[src/rtl/regfile_pkg.sv]
// Shared types and default widths for the parametrised register file.
package regfile_pkg;

    localparam int unsigned RF_DATA_W = 32;
    localparam int unsigned RF_ADDR_W = 5;

    typedef enum logic [0:0] {
        RF_CLEAR = 1'b0,
        RF_READY = 1'b1
    } rf_state_e;

endpackage

[src/rtl/regfile_clr_seq.sv]
// Clear sequencer: after reset, sweeps every entry to zero one per cycle, then goes READY.
module regfile_clr_seq
    import regfile_pkg::*;
#(
    parameter int unsigned ADDR_W = RF_ADDR_W
) (
    input  logic              clk,
    input  logic              rst,
    output logic              busy,
    output logic              clr_we,
    output logic [ADDR_W-1:0] clr_addr
);

    localparam int unsigned DEPTH = 2 ** ADDR_W;

    rf_state_e         state_q, state_d;
    logic [ADDR_W-1:0] ptr_q, ptr_d;

    // State register; the terminal compare advances to READY before ptr wraps.
    always_ff @(posedge clk) begin
        if (rst) begin
            state_q <= RF_CLEAR;
            ptr_q   <= '0;
        end else begin
            state_q <= state_d;
            ptr_q   <= ptr_d;
        end
    end

    always_comb begin
        state_d = state_q;
        ptr_d   = ptr_q;
        case (state_q)
            RF_CLEAR: begin
                ptr_d = ptr_q + ADDR_W'(1);
                if (ptr_q == ADDR_W'(DEPTH - 1)) begin
                    state_d = RF_READY;
                end
            end
            RF_READY: begin
                state_d = RF_READY;
            end
            default: begin
                state_d = RF_CLEAR;
            end
        endcase
    end

    assign busy     = (state_q == RF_CLEAR);
    assign clr_we   = (state_q == RF_CLEAR) && !rst;
    assign clr_addr = ptr_q;

endmodule

[src/rtl/regfile_param.sv]
// Three-read / one-write register file with optional bypass, optional zero R0, and hardware clear.
module regfile_param
    import regfile_pkg::*;
#(
    parameter int unsigned DATA_W  = RF_DATA_W,
    parameter int unsigned ADDR_W  = RF_ADDR_W,
    parameter bit          BYPASS  = 1'b1,
    parameter bit          ZERO_R0 = 1'b0
) (
    input  logic              clk,
    input  logic              rst,
    input  logic              we,
    input  logic [ADDR_W-1:0] wa,
    input  logic [DATA_W-1:0] wd,
    input  logic [ADDR_W-1:0] ra1,
    input  logic [ADDR_W-1:0] ra2,
    input  logic [ADDR_W-1:0] ra3,
    output logic [DATA_W-1:0] rd1,
    output logic [DATA_W-1:0] rd2,
    output logic [DATA_W-1:0] rd3,
    output logic              busy
);

    localparam int unsigned DEPTH = 2 ** ADDR_W;

    reg [DATA_W-1:0] mem [0:DEPTH-1];

    logic              clr_we;
    logic [ADDR_W-1:0] clr_addr;
    logic              wr_ok_c;

    regfile_clr_seq #(
        .ADDR_W (ADDR_W)
    ) u_clr_seq (
        .clk      (clk),
        .rst      (rst),
        .busy     (busy),
        .clr_we   (clr_we),
        .clr_addr (clr_addr)
    );

    // A user write lands only in READY, outside reset, and never into a hard-wired R0.
    assign wr_ok_c = we && !busy && !rst && !(ZERO_R0 && (wa == '0));

    always_ff @(posedge clk) begin
        if (clr_we) begin
            mem[clr_addr] <= '0;
        end else if (wr_ok_c) begin
            mem[wa] <= wd;
        end
    end

    function automatic logic [DATA_W-1:0] rd_mux(
        input logic [ADDR_W-1:0] ra,
        input logic [DATA_W-1:0] stored,
        input logic              busy_i,
        input logic              wr_ok,
        input logic [ADDR_W-1:0] waddr,
        input logic [DATA_W-1:0] wdata
    );
        logic [DATA_W-1:0] res;
        res = stored;
        if (busy_i) begin
            res = '0;
        end else if (ZERO_R0 && (ra == '0)) begin
            res = '0;
        end else if (BYPASS && wr_ok && (ra == waddr)) begin
            res = wdata;
        end
        return res;
    endfunction

    assign rd1 = rd_mux(ra1, mem[ra1], busy, wr_ok_c, wa, wd);
    assign rd2 = rd_mux(ra2, mem[ra2], busy, wr_ok_c, wa, wd);
    assign rd3 = rd_mux(ra3, mem[ra3], busy, wr_ok_c, wa, wd);

endmodule
[config.mk]
export PLATFORM = ihp-sg13g2
export DESIGN_NAME = regfile_param
export DESIGN_NICKNAME = d
export VERILOG_FILES = /design/src/rtl/regfile_pkg.sv /design/src/rtl/regfile_clr_seq.sv /design/src/rtl/regfile_param.sv
export SDC_FILE = /design/constraint.sdc
export NUM_CORES = 2
export LEC_CHECK = 0
export ABC_AREA = 1
export BUFFER_PORTS_ARGS = -buffer_cell sg13g2_buf_2
export CAP_MARGIN = 10
export CORE_MARGIN = 25
export CORE_UTILIZATION = 35
export CTS_CLUSTER_SIZE = 6
export DETAILED_ROUTE_END_ITERATION = 12
export GPL_ROUTABILITY_DRIVEN = 0
export GPL_TIMING_DRIVEN = 1
export PLACE_DENSITY = 0.46
export SLEW_MARGIN = 5
export SYNTH_ARGS = -nofsm -noshare
export SYNTH_HDL_FRONTEND = slang
export SYNTH_SLANG_ARGS = --single-unit
[constraint.sdc]
create_clock -name clk -period 4.06 [get_ports clk]
set_clock_uncertainty 0.2 [all_clocks]
set_input_delay 0.406 -clock clk [delete_from_list [all_inputs] [get_ports clk]]
set_output_delay 0.406 -clock clk [all_outputs]
set_load 0.1 [all_outputs]
Word-level counts from Yosys, hierarchy flattened

Memories as Yosys holds them, arrays and structs flattened.
Cells that the tools add are included.

Register bits after elaboration: 6
Bits in writable memories: 1024
Memories kept: 1
Output and inout bits: 97
Input port bits: 55

Memories:

| memory | words | width | rd ports | clocked after Yosys merged registers in | wr ports | line                | text |
|---|---|---|---|---|---|---|---|
| mem    | 32    | 32    | 3        | 0                                       | 1        | regfile_param.sv:26 | `reg [DATA_W-1:0] mem [0:DEPTH-1];` |

Reduce and logical (&&, ||, !) cells: 8
Muxes and demuxes: 16
Bitwise operators: 1
Eq/ne operators: 4
Add/sub/neg operators: 1

Operator list:

| operator              | count |
|---|---|
| $mux W32              | 7 |
| $reduce_or A32 Y1     | 1 |
| $eq A5 B5 Y1          | 3 |
| $mux W1               | 7 |
| $logic_and A1 B1 Y1   | 6 |
| $add A5 B1 Y5 const B | 1 |
| $eq A5 B5 Y1 const B  | 1 |
| $mux W5               | 1 |
| $pmux W1 S2           | 1 |
| $logic_not A1 Y1      | 1 |
| $not A1 Y1            | 1 |

Logic depth before layout (Yosys ltp)

Depth in word-level cells: 7
Mapped depth: 15
Depth with buffers taken out: 11

Modules after synthesis

From an unflattened synthesis, not the netlist that was laid out.

Cell total of the unflattened synthesis: 11006
Area, all modules: 135047.5 µm²

By module, submodules not included:

| module          | area each (µm²) | cells an instance | times used |
|---|---|---|---|
| regfile_param   | 134503.1        | 10972             | 1 |
| regfile_clr_seq | 544.3           | 34                | 1 |

Least setup slack after synthesis

Ideal clock, no wire load.

Path type: in2out
Start point: input port rst
End point: output port rd1[27]
Stages: 15
Required time: 3.454 ns
Setup slack: 1.215 ns
Arrival time: 2.239 ns
Path through: buf_8 > inv_8 > nand3_1 > buf_4 > buf_16 > a221oi_1 > nand3_1 > nor2b_1 > buf_2 > inv_1 > buf_4 > buf_4 > nand2_1 > nor2b_1 > nor3_1

Cells in the longest elaborated chain, start to end: 5

RTL lines:

| element             | line                | text |
|---|---|---|
| start: declaration  | regfile_param.sv:11 | `input logic rst,` |
| $logic_not A1 Y1    | regfile_param.sv:43 | `assign wr_ok_c = we && !busy && !rst && !(ZERO_R0 && (wa == '0));` |
| $logic_and A1 B1 Y1 | regfile_param.sv:43 |  |
| $logic_and A1 B1 Y1 | regfile_param.sv:67 | `end else if (BYPASS && wr_ok && (ra == waddr)) begin` |
| $mux W32            | regfile_param.sv:67 |  |
| $mux W32            | regfile_param.sv:63 | `if (busy_i) begin` |
| end: declaration    | regfile_param.sv:18 | `output logic [DATA_W-1:0] rd1,` |

No other way between the ends.

Worst setup path after layout

Start point: input port rst
End point: output port rd3[9]

Cells in the longest elaborated chain, start to end: 5

RTL lines:

| element             | line                | text |
|---|---|---|
| $logic_not A1 Y1    | regfile_param.sv:43 |  |
| $logic_and A1 B1 Y1 | regfile_param.sv:43 |  |
| $logic_and A1 B1 Y1 | regfile_param.sv:67 |  |
| $mux W32            | regfile_param.sv:67 |  |
| $mux W32            | regfile_param.sv:63 |  |
| end: declaration    | regfile_param.sv:20 | `output logic [DATA_W-1:0] rd3,` |

No other way between the ends.

==> flow_results.org <==
** Run status
- Status :: finished, violations left
- Failing checks :: fanout limit

** STA
- Post-layout minimum cycle time :: ~3800 ps
- Setup slack on the critical path of the routed design comes to between 200 and 300 ps.
- For the pin with the worst max-slew slack, the measured transition is 683 ps.
- Total Neg Setup Slack :: 0 ps
- Setup repair after global routing left no endpoint under its margin.
- Derived from the worst setup path, the maximum achievable clock frequency is 0.263 GHz.
- The worst pin sits at a relative slew slack of between 70% and 80%.
- In the finished design, the share of the clock period the worst path needs comes to 93.6%.
- Number of max-slew violations in the final report :: 0
- Hold Slack :: 84.1 ps
- Number of max-fanout violations in the final report :: 4
- Final setup fails :: 0
- Endpoints failing hold :: 0

** Global routing
- Vias in the first global route :: just under 80k
- Global routing used 23.3% of the available Metal3 tracks.
- Gr busiest metal :: Metal2
- Total congestion overflow after global routing :: 0
- Number of antenna violations at the first check in global routing :: 6
- In the global route stage, Metal2 resource usage came out at approximately 28%.
- Global-route usage over all layers :: between 10% and 20%
- In the global route stage, Metal4 resource usage came out at 0.970%.
- First-pass GRT wire length :: ~670000 um
- Entering global routing, the biggest net connects 17 pins.

** Layout
- Proportion of layout cells with a drive suffix above 1 :: between 5 and 6%
- Fill cell count :: about 26k
- Nets :: approximately 13k
- Final design instance area without fill :: approximately 160000 um2
- Area grow syn2layout :: 12.0%
- For this run, the share of the core covered by cells in the final layout is between 30% and 40%.
- Multi-input gate area in the final layout :: 66400 um2
- FF/Latch Area :: roughly 50000 um2
- For this run, the number of standard cells in the final layout without fillers is between 10k and 15k.
- The library cell used most frequently in the layout, excluding fill and tap cells, is sg13g2_nand2_1.
- In the layout the commonest cells are sg13g2_nand2_1 (2356), sg13g2_o21ai_1 (2158), sg13g2_buf_1 (1439), sg13g2_nand3_1 (1351), sg13g2_a21oi_1 (1116).

** Floorplan
- Placement Rows :: roughly 170
- The die is between 600 and 700 um wide.
- For this configuration, the core starts out at a cell density of a little over a third.
- During I/O placement, the number of pins put on the boundary was about 150.
- From bottom edge to top edge, the die measures 682 um.
- During tapcell insertion the tool placed 0 well taps.
- Core ar. :: between 300000 and 400000 um2
- The die covers approximately 460000 um2.

** Route
- Wires add up to 487000 um.
- Detailed-route DRC error count :: 0
- In the final routing, the length of wire on Metal2 measures 212000 um.
- Once detail routing completed, the nets flagged for antenna violations numbered 0.
- Metal4 wire len :: about 34000 um
- Using the TritonRoute via totals, the vias-per-cell ratio works out to about 6.5.
- The pre-antenna-repair detailed-routing pass consisted of 7 iterations.
- After detailed routing, the Metal3 layer carries between 200000 and 250000 um of wire.
- After detailed routing, the average wire length per cell comes to between 30 and 40 um.
- Total via count in the routed design :: 81.9k
- The first routing iteration left around 6.5k violations.

** Clock tree
- Worst skew pair latency :: between 400 and 500 ps
- TritonCTS built the clock tree.
- Clock sink count :: slightly above 1k
- Counting the buffers created by CTS gives around 220.
- H-tree depth reported by CTS :: 5
- The longest clock path from root to sink contains 4 buffers.
- Number of instances resized during post-cts repair :: 0
- The root buffer cell chosen for the clock tree is sg13g2_buf_16.
- Clock-pin slew was measured on the worst setup and hold paths at around 20 ps.

** Setup path
- Sort of element at the start of the critical path :: input pin
- STA puts the critical path data arrival time at between 3000 and 4000 ps.
- The worst setup path is captured at a primary output.
- In this run the worst path has a maximum fanout of 8.
- The critical path is of the in -> out type.
- Data on the critical path is required at its endpoint by ~3500 ps.

** Yosys
- Most used flip-flop cell after synthesis :: sg13g2_dfrbpq_1
- Synthesis inferred about 1.0k register bits.
- Synthesis produced around 11k cells.
- Post-Synthesis Mean Instance Area :: approximately 13 um2
- Synth unique cells :: 30
- Summing the sequential cell areas from Yosys gives ~36% of the chip area.
- For this run, the number of Yosys warnings is 1.
- The mapped netlist covers between 100000 and 150000 um2.

** Placement
- Port buffer count :: roughly 150
- Detailed placement ended at an HPWL of 384000 um.
- Placed cell count :: ~12k
- In this run the cell area measured after placement is 146000 um2.
- Post-place setup slack :: between 400 and 500 ps

** Min path
- The tightest min-delay check is of the reg -> reg type.

** Power
- After layout, the design draws a total of between 20 and 30 mW.
- In this run the static leakage power is between 15000 and 20000 nW.
- PD cells :: ~180 nW/um2
- Peak VDD IR :: between 0.008 and 0.009 V

** Flow run
- Across the run, the number of max-cap violations was 0.
## flip-flops by register name, summed over array words and instances, names as in the netlist
register,flops
mem,1024
u_clr_seq.clr_addr,5
u_clr_seq.state_q,1
## cells in the mapped netlist, types with 2 or more instances
cell type        number  share of area (%)
sg13g2_a21o_1         4              0.036
sg13g2_a21oi_1     1116                7.2
sg13g2_a221oi_1       2              0.021
sg13g2_a22oi_1       27               0.21
sg13g2_buf_1        649                3.4
sg13g2_buf_16        89                2.9
sg13g2_buf_2        434                2.8
sg13g2_buf_4        219                2.3
sg13g2_buf_8        111                1.9
sg13g2_dfrbpq_1    1030                 36
sg13g2_inv_1        787                3.1
sg13g2_inv_2          7              0.036
sg13g2_inv_4          2              0.016
sg13g2_nand2_1     2356                 12
sg13g2_nand2_2      175                1.4
sg13g2_nand2b_1     117               0.76
sg13g2_nand3_1     1351                8.8
sg13g2_nand3b_1      22               0.20
sg13g2_nor2_1       345                1.8
sg13g2_nor2_2        11              0.086
sg13g2_nor2b_1       50               0.32
sg13g2_nor3_1        56               0.36
sg13g2_o21ai_1     2158                 14
sg13g2_xnor2_1        2              0.021
sg13g2_xor2_1         6              0.062
## worst max-delay path: stages
cell                  delay [ps]
sg13g2_dlygate4sd3_1         370
sg13g2_buf_2                 140
sg13g2_inv_8                  30
sg13g2_nand3_1               210
sg13g2_buf_1                 190
sg13g2_nor3_1                140
sg13g2_nand2_1               260
sg13g2_inv_1                 510
sg13g2_buf_1                 370
sg13g2_nor2_1                200
sg13g2_nor2_1                190
sg13g2_buf_16                140
## metal layers
metal	share of wire, %	up-vias
Metal1	-	39200
Metal2	44	38700
Metal3	49	3813
Metal4	6.9	176
Metal5	0.67	-
## kinds of logic (layout without fill, tap and decap cells)
family	Yosys count	after routing	share of synthesized area (%)
flip-flops	1030	1030	36.1
XOR/XNOR	8	8	0.0831
AND/OR/NAND/NOR	4486	4486	25.9
other	1	1039	0.00519
AO/OA/AOI/OAI	3307	3307	21.5
buffers and inverters	2299	2770	16.4
## power breakdown
| group | total, mW | internal, mW | switching (mW) |
|---|---|---|---|
| sequential | 13.8 | 13.8 | 0.0108 |
| combinational | 2.26 | 0.611 | 1.64 |
| clock | 12.3 | 8.34 | 3.94 |
## layout make-up
| type | instances | area share [%] |
|---|---|---|
| Timing Repair Buffer | 1739 | 10.9 |
| Clock inverter | 1 | 0.00464 |
| Multi-Input combinational cell | 7801 | 42.4 |
| Sequential cell | 1030 | 32.3 |
| Antenna cell | 9 | 0.0313 |
| Inverter | 797 | 2.80 |
| Tie cell | 1030 | 4.78 |
| Clock buffer | 233 | 6.76 |
## repair_timing
item,in CTS,in global routing
endpoints found under the hold margin,60,0
hold buffers,17,0
setup buffers,0,0
## final timing paths
check	startpoint	depth (start not counted)	end	slack, ps
setup / recovery	rst	12	rd3[9]	260
hold / removal	mem[25][8]	2	mem[25][8]	80
setup reg to reg	u_clr_seq.state_q	10	mem[22][9]	840
hold reg to reg	mem[25][8]	2	mem[25][8]	80
Power figures use the tool's default switching activity.
